### config.mk
export PLATFORM = ihp-sg13g2
export DESIGN_NAME = spi_slv_burst
export DESIGN_NICKNAME = d
export VERILOG_FILES = /design/src/rtl/spi_slv_burst.sv
export SDC_FILE = /design/constraint.sdc
export NUM_CORES = 1
export LEC_CHECK = 0
export BUFFER_PORTS_ARGS = -buffer_cell sg13g2_buf_2
export CAP_MARGIN = 20
export CORE_MARGIN = 20
export CORE_UTILIZATION = 35
export CTS_CLUSTER_DIAMETER = 50
export CTS_CLUSTER_SIZE = 7
export DETAILED_ROUTE_END_ITERATION = 16
export SETUP_SLACK_MARGIN = 0.1
export SLEW_MARGIN = 20
export SYNTH_ARGS = -nofsm -noshare
export SYNTH_HDL_FRONTEND = slang
export SYNTH_SLANG_ARGS = --single-unit
### constraint.sdc
create_clock -name i_clk -period 1.9 [get_ports i_clk]
set_input_delay 0.38 -clock i_clk [delete_from_list [all_inputs] [get_ports i_clk]]
set_output_delay 0.38 -clock i_clk [all_outputs]
set_load 0.01 [all_outputs]
### src/rtl/spi_slv_burst.sv
// spi_slv_burst: SPI mode-0 slave with burst register access.
// The SPI pins are oversampled in the i_clk domain. Each frame carries an R/W
// bit, an address and then data words until csb rises. Write words may carry
// a CRC-8, and the address can auto-increment from word to word. Read data is
// requested one word ahead so that it is ready to shift out on MISO.
module spi_slv_burst #(
  parameter int ADDR_W   = 7,
  parameter int DATA_W   = 8,
  parameter int CRC_EN   = 1,
  parameter int AUTO_INC = 1
) (
  input  logic              i_clk,
  input  logic              i_rst_n,
  input  logic              i_spi_sclk,
  input  logic              i_spi_csb,
  input  logic              i_spi_mosi,
  output logic              o_spi_miso,
  input  logic              i_spi_slv_en,
  output logic              o_spi_reg_wr_req,
  output logic              o_spi_reg_rd_req,
  output logic [ADDR_W-1:0] o_spi_reg_addr,
  output logic [DATA_W-1:0] o_spi_reg_wdata,
  input  logic              i_reg_spi_wack,
  input  logic              i_reg_spi_rack,
  input  logic [DATA_W-1:0] i_reg_spi_rdata,
  output logic              o_spi_err_vld,
  output logic [1:0]        o_spi_err_code
);

  localparam int HDR_BITS = 1 + ADDR_W;
  localparam int MAX_BITS = (HDR_BITS > DATA_W) ? ((HDR_BITS > 8) ? HDR_BITS : 8)
                                                : ((DATA_W > 8) ? DATA_W : 8);
  localparam int CNT_W = $clog2(MAX_BITS + 1);
  localparam logic [CNT_W-1:0]  HDR_LAST  = CNT_W'(HDR_BITS - 1);
  localparam logic [CNT_W-1:0]  WORD_LAST = CNT_W'(DATA_W - 1);
  localparam logic [CNT_W-1:0]  CRC_LAST  = CNT_W'(7);
  localparam logic [ADDR_W-1:0] ADDR_STEP = (AUTO_INC != 0) ? ADDR_W'(1) : '0;

  typedef enum logic [2:0] {
    S_IDLE, S_HDR, S_RDUMMY, S_RDATA, S_WDATA, S_WCRC
  } state_t;

  // One serial step of CRC-8, polynomial x^8+x^2+x+1, MSB first.
  function automatic logic [7:0] crc8_step(input logic [7:0] crc, input logic b);
    logic fb;
    fb = crc[7] ^ b;
    return {crc[6:0], 1'b0} ^ (fb ? 8'h07 : 8'h00);
  endfunction

  logic [2:0] sclk_q;
  logic [2:0] csb_q;
  logic [1:0] mosi_q;
  logic       sclk_rise, sclk_fall, csb_rise, csb_fall, mosi_s;

  state_t              state_q;
  logic [CNT_W-1:0]    bit_cnt_q;
  logic [MAX_BITS-1:0] rx_q;
  logic [7:0]          crc_q;
  logic [DATA_W-1:0]   wbuf_q;
  logic [DATA_W-1:0]   tx_q;
  logic [DATA_W-1:0]   rbuf_q;
  logic [ADDR_W-1:0]   addr_q;
  logic                wr_pend_q, rd_pend_q, rvalid_q, discard_q;

  logic                miso_q, wr_req_q, rd_req_q, err_vld_q;
  logic [ADDR_W-1:0]   reg_addr_q;
  logic [DATA_W-1:0]   wdata_q;
  logic [1:0]          err_code_q;

  logic [MAX_BITS-1:0] rx_d;
  logic [7:0]          crc_d;
  logic [ADDR_W-1:0]   addr_d;
  logic [CNT_W-1:0]    bit_cnt_d;
  logic                rack_now;
  logic [DATA_W-1:0]   load_data_d;
  logic                load_miss_d;
  logic                wchk_fire;
  logic [DATA_W-1:0]   wchk_data_d;
  logic                wchk_crc_ok;

  assign sclk_rise = sclk_q[1] & ~sclk_q[2];
  assign sclk_fall = ~sclk_q[1] & sclk_q[2];
  assign csb_rise  = csb_q[1] & ~csb_q[2];
  assign csb_fall  = ~csb_q[1] & csb_q[2];
  assign mosi_s    = mosi_q[1];

  // Next-value helpers shared by the FSM branches.
  always_comb begin
    rx_d        = {rx_q[MAX_BITS-2:0], mosi_s};
    crc_d       = crc8_step(crc_q, mosi_s);
    addr_d      = addr_q + ADDR_STEP;
    bit_cnt_d   = bit_cnt_q + 1'b1;
    rack_now    = i_reg_spi_rack & rd_pend_q;
    load_miss_d = ~rvalid_q & ~rack_now;
    load_data_d = '0;
    if (rvalid_q)      load_data_d = rbuf_q;
    else if (rack_now) load_data_d = i_reg_spi_rdata;
    wchk_fire   = sclk_rise &&
                  ((state_q == S_WDATA && bit_cnt_q == WORD_LAST && CRC_EN == 0) ||
                   (state_q == S_WCRC  && bit_cnt_q == CRC_LAST));
    wchk_data_d = (state_q == S_WCRC) ? wbuf_q : rx_d[DATA_W-1:0];
    wchk_crc_ok = (state_q != S_WCRC) || (rx_d[7:0] == crc_q);
  end

  // Pin synchronisers. csb resets low so that a reset released mid-frame
  // does not see a false csb fall; the frame is picked up at the next fall.
  always_ff @(posedge i_clk or negedge i_rst_n) begin
    if (!i_rst_n) begin
      sclk_q <= '0;
      csb_q  <= '0;
      mosi_q <= '0;
    end else begin
      sclk_q <= {sclk_q[1:0], i_spi_sclk};
      csb_q  <= {csb_q[1:0], i_spi_csb};
      mosi_q <= {mosi_q[0], i_spi_mosi};
    end
  end

  // Frame FSM with registered request, MISO and error outputs.
  always_ff @(posedge i_clk or negedge i_rst_n) begin
    if (!i_rst_n) begin
      state_q    <= S_IDLE;
      bit_cnt_q  <= '0;
      rx_q       <= '0;
      crc_q      <= 8'hFF;
      wbuf_q     <= '0;
      tx_q       <= '0;
      rbuf_q     <= '0;
      addr_q     <= '0;
      wr_pend_q  <= 1'b0;
      rd_pend_q  <= 1'b0;
      rvalid_q   <= 1'b0;
      discard_q  <= 1'b0;
      miso_q     <= 1'b0;
      wr_req_q   <= 1'b0;
      rd_req_q   <= 1'b0;
      reg_addr_q <= '0;
      wdata_q    <= '0;
      err_vld_q  <= 1'b0;
      err_code_q <= 2'd0;
    end else begin
      wr_req_q  <= 1'b0;
      rd_req_q  <= 1'b0;
      err_vld_q <= 1'b0;

      // Acks are consumed in any active state, including the csb-rise cycle.
      if (state_q != S_IDLE) begin
        if (i_reg_spi_wack) wr_pend_q <= 1'b0;
        if (rack_now) begin
          rd_pend_q <= 1'b0;
          rvalid_q  <= 1'b1;
          rbuf_q    <= i_reg_spi_rdata;
        end
      end

      if (!i_spi_slv_en) begin
        state_q   <= S_IDLE;
        miso_q    <= 1'b0;
        wr_pend_q <= 1'b0;
        rd_pend_q <= 1'b0;
        rvalid_q  <= 1'b0;
      end else if (csb_rise) begin
        state_q   <= S_IDLE;
        miso_q    <= 1'b0;
        wr_pend_q <= 1'b0;
        rd_pend_q <= 1'b0;
        rvalid_q  <= 1'b0;
        if ((state_q == S_HDR || state_q == S_WDATA || state_q == S_WCRC) &&
            bit_cnt_q != '0) begin
          err_vld_q  <= 1'b1;
          err_code_q <= 2'd3;
        end
      end else begin
        case (state_q)
          S_IDLE: begin
            miso_q <= 1'b0;
            if (csb_fall) begin
              state_q   <= S_HDR;
              bit_cnt_q <= '0;
              discard_q <= 1'b0;
              wr_pend_q <= 1'b0;
              rd_pend_q <= 1'b0;
              rvalid_q  <= 1'b0;
            end
          end
          S_HDR: begin
            if (sclk_rise) begin
              rx_q <= rx_d;
              if (bit_cnt_q == HDR_LAST) begin
                bit_cnt_q <= '0;
                addr_q    <= rx_d[ADDR_W-1:0];
                if (rx_d[ADDR_W]) begin
                  state_q <= S_WDATA;
                  crc_q   <= 8'hFF;
                end else begin
                  state_q    <= S_RDUMMY;
                  rd_req_q   <= 1'b1;
                  reg_addr_q <= rx_d[ADDR_W-1:0];
                  rd_pend_q  <= 1'b1;
                  rvalid_q   <= 1'b0;
                end
              end else begin
                bit_cnt_q <= bit_cnt_d;
              end
            end
          end
          S_RDUMMY: begin
            miso_q <= 1'b0;
            if (sclk_rise) begin
              if (bit_cnt_q == WORD_LAST) begin
                bit_cnt_q <= '0;
                state_q   <= S_RDATA;
                tx_q      <= load_data_d;
                rvalid_q  <= 1'b0;
                rd_pend_q <= 1'b0;
                if (load_miss_d) begin
                  err_vld_q  <= 1'b1;
                  err_code_q <= 2'd2;
                end
              end else begin
                bit_cnt_q <= bit_cnt_d;
              end
            end
          end
          S_RDATA: begin
            if (sclk_fall) begin
              miso_q <= tx_q[DATA_W-1];
              tx_q   <= {tx_q[DATA_W-2:0], 1'b0};
            end
            if (sclk_rise) begin
              if (bit_cnt_q == '0) begin
                rd_req_q   <= 1'b1;
                reg_addr_q <= addr_d;
                addr_q     <= addr_d;
                rd_pend_q  <= 1'b1;
                rvalid_q   <= 1'b0;
              end
              if (bit_cnt_q == WORD_LAST) begin
                bit_cnt_q <= '0;
                tx_q      <= load_data_d;
                rvalid_q  <= 1'b0;
                rd_pend_q <= 1'b0;
                if (load_miss_d) begin
                  err_vld_q  <= 1'b1;
                  err_code_q <= 2'd2;
                end
              end else begin
                bit_cnt_q <= bit_cnt_d;
              end
            end
          end
          S_WDATA: begin
            if (sclk_rise) begin
              rx_q  <= rx_d;
              crc_q <= crc_d;
              if (bit_cnt_q == WORD_LAST) begin
                bit_cnt_q <= '0;
                wbuf_q    <= rx_d[DATA_W-1:0];
                if (CRC_EN != 0) state_q <= S_WCRC;
                else             crc_q   <= 8'hFF;
              end else begin
                bit_cnt_q <= bit_cnt_d;
              end
            end
          end
          S_WCRC: begin
            if (sclk_rise) begin
              rx_q <= rx_d;
              if (bit_cnt_q == CRC_LAST) begin
                bit_cnt_q <= '0;
                state_q   <= S_WDATA;
                crc_q     <= 8'hFF;
              end else begin
                bit_cnt_q <= bit_cnt_d;
              end
            end
          end
          default: state_q <= S_IDLE;
        endcase

        // Write check at the end of a complete word (plus CRC when enabled).
        // After a CRC error the rest of the frame is received but dropped.
        if (wchk_fire) begin
          if (!discard_q) begin
            if (!wchk_crc_ok) begin
              err_vld_q  <= 1'b1;
              err_code_q <= 2'd1;
              discard_q  <= 1'b1;
            end else if (wr_pend_q && !i_reg_spi_wack) begin
              err_vld_q  <= 1'b1;
              err_code_q <= 2'd2;
              wr_pend_q  <= 1'b0;
            end else begin
              wr_req_q   <= 1'b1;
              reg_addr_q <= addr_q;
              wdata_q    <= wchk_data_d;
              wr_pend_q  <= 1'b1;
            end
          end
          addr_q <= addr_d;
        end
      end
    end
  end

  assign o_spi_miso       = miso_q;
  assign o_spi_reg_wr_req = wr_req_q;
  assign o_spi_reg_rd_req = rd_req_q;
  assign o_spi_reg_addr   = reg_addr_q;
  assign o_spi_reg_wdata  = wdata_q;
  assign o_spi_err_vld    = err_vld_q;
  assign o_spi_err_code   = err_code_q;

endmodule

# After elaboration in Yosys (flattened, before gate mapping)
# Index checks and enable logic that the tools add are counted.
# word_totals
wordCells,239
inputBits,16
ff_bits,86
out_inout_bits,21
# op_classes
mux,131
n_reduce_logical,32
addsub,2
n_bitwise,17
eq_ne,35
# op_table
cell,n
2-to-1 mux 8 bit,14
2-to-1 mux 7 bit,14
2-to-1 mux 1 bit,67
2-to-1 mux 3 bit,13
"!= test 4 bit, second input constant",7
one-hot mux 7 bit (2 select lines),2
one-hot mux 8 bit (3 select lines),1
2-to-1 mux 2 bit,10
one-hot mux 3 bit (6 select lines),1
one-hot mux 8 bit (2 select lines),1
"!= test 3 bit, second input constant",5
AND reduction 5 bit,3
"!= test 2 bit, second input constant",7
2-to-1 mux 4 bit,3
"!= test 4 x 3 -> 1 bit, second input constant",3
AND reduction 10 bit,1
NOT 1 bit,9
AND reduction 9 bit,1
nonzero test 3 bit,3
== test 8 bit,1
"!= test 2 x 1 -> 1 bit, second input constant",4
one-hot mux 1 bit (4 select lines),2
one-hot mux 4 bit (2 select lines),1
AND reduction 2 bit,4
25 further kinds,40

# Depth between registers and ports, before layout
# Gate-level depths: netlist of run 1.
# depth
depth_word,13
ltp_mapped,8
depth_no_buf,5

# Worst setup path after synthesis of run 1
# OpenSTA, ideal clock, no wires.
# synth_path
kind,register to register
from,register bit_cnt_q[0]
to,"register wdata_q[0], in the netlist o_spi_reg_wdata[0]"
path_slack_ns,0.548
n_path_buf,3
period_less_slack_ns,1.352
setup_ns,0.122
t_required_ns,1.778
stages_incl_launch_ff,9
t_arrival_ns,1.230
cell_sequence,dfrbpq_1 > buf_16 > nand3_1 > nor3_2 > nand4_1 > buf_4 > nor2_2 > buf_8 > mux2_1
# synth_via
elab_chain_cells,4
# synth_rtl
element,line_no,text
from (decl),56,logic [CNT_W-1:0] bit_cnt_q;
from (signal assigned),203,bit_cnt_q <= bit_cnt_d;
from (signal assigned),221,bit_cnt_q <= bit_cnt_d;
from (signal assigned),248,bit_cnt_q <= bit_cnt_d;
== test 4 x 3 -> 1 bit,100,(state_q == S_WCRC && bit_cnt_q == CRC_LAST));
logical AND 1 bit,100,
logical AND 1 bit,98,wchk_fire = sclk_rise &&
AND reduction 6 bit (no source line),n/a,
to (signal assigned),296,wdata_q <= wchk_data_d;
to (decl),67,logic [DATA_W-1:0] wdata_q;
# No other way between the ends.
# A chain may end at the register's enable or synchronous reset.

# Worst setup path in the final report of run 1
# layout_path
from,register bit_cnt_q[0]
to,register tx_q[5]
# layout_via
elab_chain_cells,4
word_cells_on_any_way,6
classes_between,2 x eq/ne; 3 x mux; 1 x reduce/logical
# layout_rtl
element,line_no,text
== test 4 x 3 -> 1 bit (*),"210, 238",
2-to-1 mux 8 bit,238,if (bit_cnt_q == WORD_LAST) begin
2-to-1 mux 8 bit,230,if (sclk_rise) begin
one-hot mux 8 bit (2 select lines),174,case (state_q)
to (signal assigned),213,tx_q <= load_data_d;
to (signal assigned),228,"tx_q <= {tx_q[DATA_W-2:0], 1'b0};"
to (signal assigned),240,tx_q <= load_data_d;
to (decl),60,logic [DATA_W-1:0] tx_q;
# Every way passes the cells marked *; elsewhere a longest branch is shown, timed or not.

==> run summary, run 1 <==
Via Count -> 3807
Crit-path max FO -> 8
Syn Inst Count -> 490
Via density -> 6.83
Static leakage -> 929 nW
# DRC -> 0
CTS Buf Count -> 17
Gate power share -> 2.9%
Post-DP HPWL -> 12500 um
Initial core utilization -> 36.3%
Power density over the cells -> 457 mW/mm^2
Drt total wl -> 16100 um
Cell area after synthesis -> 0.00859 mm^2
Antenna violations before repair -> 0
Max VDD drop -> 0.00434 V
TritonCTS clock tree -> done
Die width -> 197 um
Endpoints failing setup -> 0
CTS Buffer Depth -> 2
N_taps -> 0
Vias in the first global route -> 3899
Commonest non-fill, non-tap cell in the layout -> dfrbpq_1
Register area -> 0.00421 mm^2
Multi-input gate area -> 0.00379 mm^2
Max Cap Violations -> 0
I/O Buffers -> 36
Switching share of power -> 15.3%
Post-Layout Cell Count -> 557
NetSw -> 674 uW
Status -> complete, but fails checks
Mean post-synth cell area -> 17.5 um^2
Fin crit share -> 80.3%
Max-fanout violation count -> 1
Failing checks -> max-fanout violations
Pwr Total -> 4.42 mW
CTS sink count -> 86
Clock root cell -> buf_8
Max H-tree Level -> 4
Sum Neg Setup Slack -> 0 ns
Share of layout cells above drive strength 1 -> 10.8%
Req. time, crit path -> 2.08 ns
Crit path time final -> 1.52 ns
Die height -> 197 um
RSZ-0062 raised after global routing -> false
Metal3 global-route usage -> 9.49%
Diodes inserted -> 0
Pre-Repair DR Iteration Count -> 5
Area grow syn2layout -> 12.5%
Final Wtd Congestion -> 0.503
Wire length per cell -> 29.0 um
Starting DRC count in detailed routing -> 210
CP endpoint kind -> flop
Register area share after synthesis -> 49.1%
Critical path type -> reg2reg
Cell count after placement -> 529
Worst hold-check path type -> in2reg
Clk pwr share -> 42.0%
Final hold vios -> 0
IO Pins -> 37
Clk Latency, worst-skew pair -> 0.30 ns
Fmax -> 656 MHz
Most frequent cells in the layout -> dfrbpq_1 (86), mux2_1 (60), buf_1 (52)
Setup bufs post-CTS -> 0
Busiest grt layer -> Metal2
Post-Syn Nets -> 506
GRT Util Overall -> 5.71%
Reg power frac -> 55.1%
First-pass GRT wire length -> 25400 um
PostCTS Resize Cnt -> 0
Synth Register Bits -> 86
Yosys cell types -> 33
Grt Metal2 use -> 13.8%
Count of yosys warnings during synthesis -> 1
Largest net degree at the start of global routing -> 17
Post-layout net count -> 565
GR Metal4 Demand/Resource -> 0.0458%
ANT nets after route -> 0
Row count -> 40
Internal Power -> 3.74 mW
GR Overflow Total -> 0
Slew margin rel. -> 81.7%
Core area -> 0.0237 mm^2
Hold-fix buffers, CTS -> 0
Post-Route Skew -> 0.0112 ns
Crit path DAT -> 1.70 ns
Fill cells -> 1437
Worst-Margin Slew -> 0.460 ns
CP Launch Type -> flop
Die area -> 0.0387 mm^2
CTS clk-pin slew, worst paths -> 0.03 ns
Max-slew violation count -> 0
## critical path: stages, from the launching register on
cell	delay, ns
dfrbpq_1	0.26
nand3_1	0.23
nor3_2	0.12
buf_1	0.21
a21oi_1	0.07
nor3_1	0.09
buf_1	0.22
mux2_1	0.20
## layer usage
| layer | wire length [um] | share of wire (%) |
|---|---|---|
| Metal5 | 12 | 0.074 |
| Metal4 | 655 | 4.1 |
| Metal2 | 7970 | 49 |
| Metal3 | 7490 | 46 |
## logic make-up (layout without fill, tap and decap cells)
logic type | after synthesis | after routing | share of synthesized area, %
compound gates | 106 | 106 | 12.7
xor+xnor | 12 | 12 | 2.03
buf+inv | 74 | 141 | 6.82
flops | 86 | 86 | 49.1
mux | 60 | 60 | 12.7
simple gates | 152 | 152 | 16.7
## synth_stat cells
cell type / n / area share [%]
nor4_2: 2 / 0.51
nor2b_1: 9 / 0.95
mux2_1: 60 / 13
nor3_1: 13 / 1.4
and2_1: 21 / 2.2
buf_1: 33 / 2.8
o21ai_1: 36 / 3.8
dfrbpq_1: 86 / 49
nand2b_1: 7 / 0.74
and4_1: 3 / 0.51
a221oi_1: 11 / 1.9
or4_1: 3 / 0.51
a22oi_1: 14 / 1.8
buf_16: 1 / 0.53
nor3_2: 2 / 0.38
nand3_1: 25 / 2.6
nand3b_1: 3 / 0.44
or3_1: 1 / 0.15
nor2_2: 1 / 0.13
nand4_1: 6 / 0.76
buf_2: 13 / 1.4
a21o_1: 13 / 1.9
nor4_1: 5 / 0.63
nor2_1: 18 / 1.5
a21oi_1: 32 / 3.4
and3_1: 6 / 0.89
buf_8: 1 / 0.27
buf_4: 2 / 0.34
or2_1: 2 / 0.21
xnor2_1: 10 / 1.7
inv_1: 24 / 1.5
nand2_1: 25 / 2.1
xor2_1: 2 / 0.34
## area by class of cell
cell class	count	share of cell area, %
multi-input combinational	330	39.2
inverter	24	1.35
clock buffer	17	7.76
sequential	86	43.6
clock inverter	10	0.564
timing repair buffer	90	7.48
## metrics by stage
| stage | area (um^2) | utilization [%] | setup WS, ns | hold WS [ns] |
|---|---|---|---|---|
| after floorplan | 8590 | - | 0.548 | 0.184 |
| after global placement | 8850 | 37.4 | 0.350 | 0.186 |
| after detailed placement | 8850 | 37.4 | 0.300 | 0.190 |
| after CTS | 9650 | 40.8 | 0.297 | 0.148 |
| after global routing | 9660 | 40.8 | 0.160 | 0.129 |
| final | 9660 | 40.8 | 0.375 | 0.164 |
## power groups by stage
stage	sequential, mW	combinational [mW]	clock (mW)
after detailed placement	2.46	0.129	0
final	2.43	0.129	1.85
after global placement	2.45	0.128	0
after CTS	2.43	0.130	1.89
after floorplan	2.45	0.0874	0
after global routing	2.43	0.145	1.96
## state kept, by name, summed over array words and instances (netlist names), 2 cells and up
register and flops:
addr_q 7, bit_cnt_q 4, rx_q 7, wbuf_q 8
crc_q 8, sclk_q 3, csb_q 3, o_spi_err_code 2
mosi_q 2, o_spi_reg_wdata 8, tx_q 8, state_q 3
o_spi_reg_addr 7, rbuf_q 8
## worst paths after layout
check	cells after the start	start	endpoint	slack, ns
worst max-delay path	7	bit_cnt_q[0]$_DFFE_PN0P_	tx_q[5]$_DFFE_PN0P_	0.38
worst min-delay path	1	i_spi_mosi	mosi_q[0]$_DFF_PN0_	0.16
worst max register to register	7	bit_cnt_q[0]$_DFFE_PN0P_	tx_q[5]$_DFFE_PN0P_	0.38
worst min register to register	0	mosi_q[0]$_DFF_PN0_	mosi_q[1]$_DFF_PN0_	0.19
max in group asynchronous	3	i_rst_n	o_spi_reg_wdata[4]$_DFFE_PN0P_	1.04
min in group asynchronous	1	i_rst_n	wr_pend_q$_DFF_PN0_	0.30
No activity file was read; power rests on OpenSTA's default activity.
==> run 2: changes to the inputs <==
- clock period: 1.9 -> 1.4 ns (I/O delays scaled with it)
==> run 2 against run 1 <==
The flow still finishes with violations (max-fanout violations). Hold slack worse by 0.11 ns. Sequential power up 36%. Setup slack worse by 0.27 ns. First-iteration DRC count down 0.95%. Cell count up 8.1%. Count of clock-buffer cells in the layout up 5. Largest cell class unchanged. Highest routed layer is now Metal4.
==> run summary, run 2 (synthesized netlist as in run 1, its figures left out) <==
Status -> complete, but fails checks
Failing checks -> max-fanout violations
Initial core utilization -> 36.3% (unchanged)
Final hold vios -> 0 (unchanged)
Area grow syn2layout -> 18.9%
N_taps -> 0 (unchanged)
Share of layout cells above drive strength 1 -> 16.6% (+5.8 points)
Antenna violations before repair -> 0 (unchanged)
Pre-Repair DR Iteration Count -> 4 (-1)
RSZ-0062 raised after global routing -> true
Final Wtd Congestion -> 0.509 (+1.4%)
Vias in the first global route -> 3964 (+1.7%)
Max-fanout violation count -> 1 (unchanged)
Reg power frac -> 54.5% (-0.6 points)
Most frequent cells in the layout -> dfrbpq_1 (80), buf_1 (78), mux2_1 (60)
Max H-tree Level -> 4 (unchanged)
Diodes inserted -> 0 (unchanged)
Final Util -> 43.1% (+2.3 points)
CTS Buf Count -> 17 (unchanged)
Clock root cell -> buf_8
Gate power share -> 3.2% (+0.3 points)
Fmax -> 773 MHz (+18%)
Max-slew violation count -> 0 (unchanged)
Row count -> 40 (unchanged)
IO Pins -> 37 (unchanged)
GRT Util Overall -> 5.67% (-0.038 points)
Endpoints failing setup -> 0 (unchanged)
Max VDD drop -> 0.00944 V (+120%)
Post-layout net count -> 605 (+7.1%)
Metal3 wire len -> 7380 um (-1.4%)
Die area -> 0.0387 mm^2 (unchanged)
Max Cap Violations -> 0 (unchanged)
DRT Metal2 WL -> 8440 um (+5.8%)
First-pass GRT wire length -> 25600 um (+0.82%)
Crit path DAT -> 1.48 ns (-0.22 ns)
Drt total wl -> 16200 um (+0.74%)
FF-to-FF path depth -> 6 (-1)
Wire length per cell -> 27.0 um (-6.8%)
CTS Buffer Depth -> 2 (unchanged)
Critical-path top delay cell -> dfrbpq_2
Cell count after placement -> 548 (+3.6%)
Post-Layout Cell Count -> 602 (+8.1%)
Core area -> 0.0237 mm^2 (unchanged)
Crit path time final -> 1.29 ns (-0.231 ns)
GR Overflow Total -> 0 (unchanged)
Slew margin rel. -> 89.5% (+7.9 points)
CP Cell Sequence -> nand3_1, nor3_2, nand4_1, nor2_2, buf_8, mux2_1
Via Count -> 3863 (+1.5%)
Post-Route Skew -> 0.0247 ns (+0.0136 ns)
Cell family with most CP delay -> simple AND/OR/NAND/NOR gates
Post-DP HPWL -> 12500 um (-0.26%)
CTS clk-pin slew, worst paths -> 0.03 ns (about the same)
Crit-path max FO -> 8 (unchanged)
Static leakage -> 908 nW (-2.3%)
Power density over the cells -> 594 mW/mm^2 (+30%)
DP Area -> 0.00904 mm^2 (+2.3%)
Clk Latency, worst-skew pair -> 0.31 ns (about the same)
Via density -> 6.42 (-6.1%)
Hold depth -> 1 (unchanged)
Worst hold-check path type -> in2reg
Critical path type -> reg2reg
Number of cells on the critical path -> 6 (-1)
TritonCTS clock tree -> done
CP endpoint kind -> flop
Worst-Margin Slew -> 0.262 ns (-0.198 ns)
Clk pwr share -> 42.3% (+0.3 points)
Die width -> 197 um (unchanged)
Routed wl Metal4 -> 434 um (-34%)
Switching share of power -> 15.3% (+0.062 points)
Sum Neg Setup Slack -> 0 ns (unchanged)
Slowest stage delay, CP -> 0.22 ns (-0.04 ns)
Die height -> 197 um (unchanged)
NetSw -> 929 uW (+38%)
Design area -> 0.0102 mm^2 (+5.7%)
CP Launch Type -> flop
Fin crit share -> 92.4% (+12 points)
Buffers & Inverters on Critical Path -> 1 (-1)
Largest net degree at the start of global routing -> 17 (unchanged)
Commonest non-fill, non-tap cell in the layout -> dfrbpq_1
Req. time, crit path -> 1.58 ns (-0.50 ns)
# DRC -> 0 (unchanged)
ANT nets after route -> 0 (unchanged)
CTS sink count -> 86 (unchanged)
Starting DRC count in detailed routing -> 208 (-0.95%)
Internal Power -> 5.13 mW (+37%)
I/O Buffers -> 36 (unchanged)
-- run 2: layer usage --
metal	share of wire (%)	up-vias	GRT usage (%)
Metal5	0	-	0
Metal4	2.7	0	0
Metal3	45	73	9.47
Metal1	-	2002	-
Metal2	52	1788	13.7
-- run 2: repair_timing --
item,in CTS,in global routing
gates resized for setup,13,18
endpoints found under the setup margin,41,59
pin swaps,3,8
setup buffers,2,20
hold buffers,0,0
endpoints found under the hold margin,0,0
-- run 2: worst paths after layout --
path | from | end | slack [ns]
worst min register to register | mosi_q[0]$_DFF_PN0_ | mosi_q[1]$_DFF_PN0_ | 0.19
min in group asynchronous | i_rst_n | tx_q[3]$_DFFE_PN0P_ | 0.23
worst min-delay path | i_spi_csb | csb_q[0]$_DFF_PN0_ | 0.06
max in group asynchronous | i_rst_n | o_spi_reg_addr[5]$_DFFE_PN0P_ | 0.76
worst max register to register | bit_cnt_q[0]$_DFFE_PN0P_ | o_spi_reg_wdata[5]$_DFFE_PN0P_ | 0.11
worst max-delay path | bit_cnt_q[0]$_DFFE_PN0P_ | o_spi_reg_wdata[5]$_DFFE_PN0P_ | 0.11
-- run 2: stage by stage --
stage          hold slack (ns)  power [mW]  setup slack, ns
4_1_cts                 0.0497        6.11           0.0997
3_5_place_dp             0.186        3.52           0.0325
3_3_place_gp             0.184        3.52           0.0301
2_1_floorplan            0.184        3.44           0.0781
6_report                0.0589        6.06            0.106
5_1_grt                0.00904        6.23           0.0327
-- run 2: area by class of cell --
type,instances,area (um^2)
multi-input cells,330,3860
clock inverters,10,54.4
fillers,1399,13500
inverters,24,131
repair buffers,130,1150
clock buffers,22,786
flip-flops and latches,86,4220
-- run 2: power by group through the flow --
| stage | Clock (mW) | Combinational [mW] | Sequential, mW |
|---|---|---|---|
| floorplan | 0 | 0.119 | 3.32 |
| global placement | 0 | 0.185 | 3.33 |
| detailed placement | 0 | 0.187 | 3.33 |
| CTS | 2.62 | 0.190 | 3.30 |
| global route | 2.71 | 0.213 | 3.30 |
| finish | 2.57 | 0.192 | 3.30 |
-- run 2: worst reg2reg max path: cells and delay by family (launching register included) --
family | cells | stage delay [ns]
DFF | 1 | 0.22
buffers and inverters | 1 | 0.11
and+or+nand+nor | 4 | 0.71
muxes | 1 | 0.16
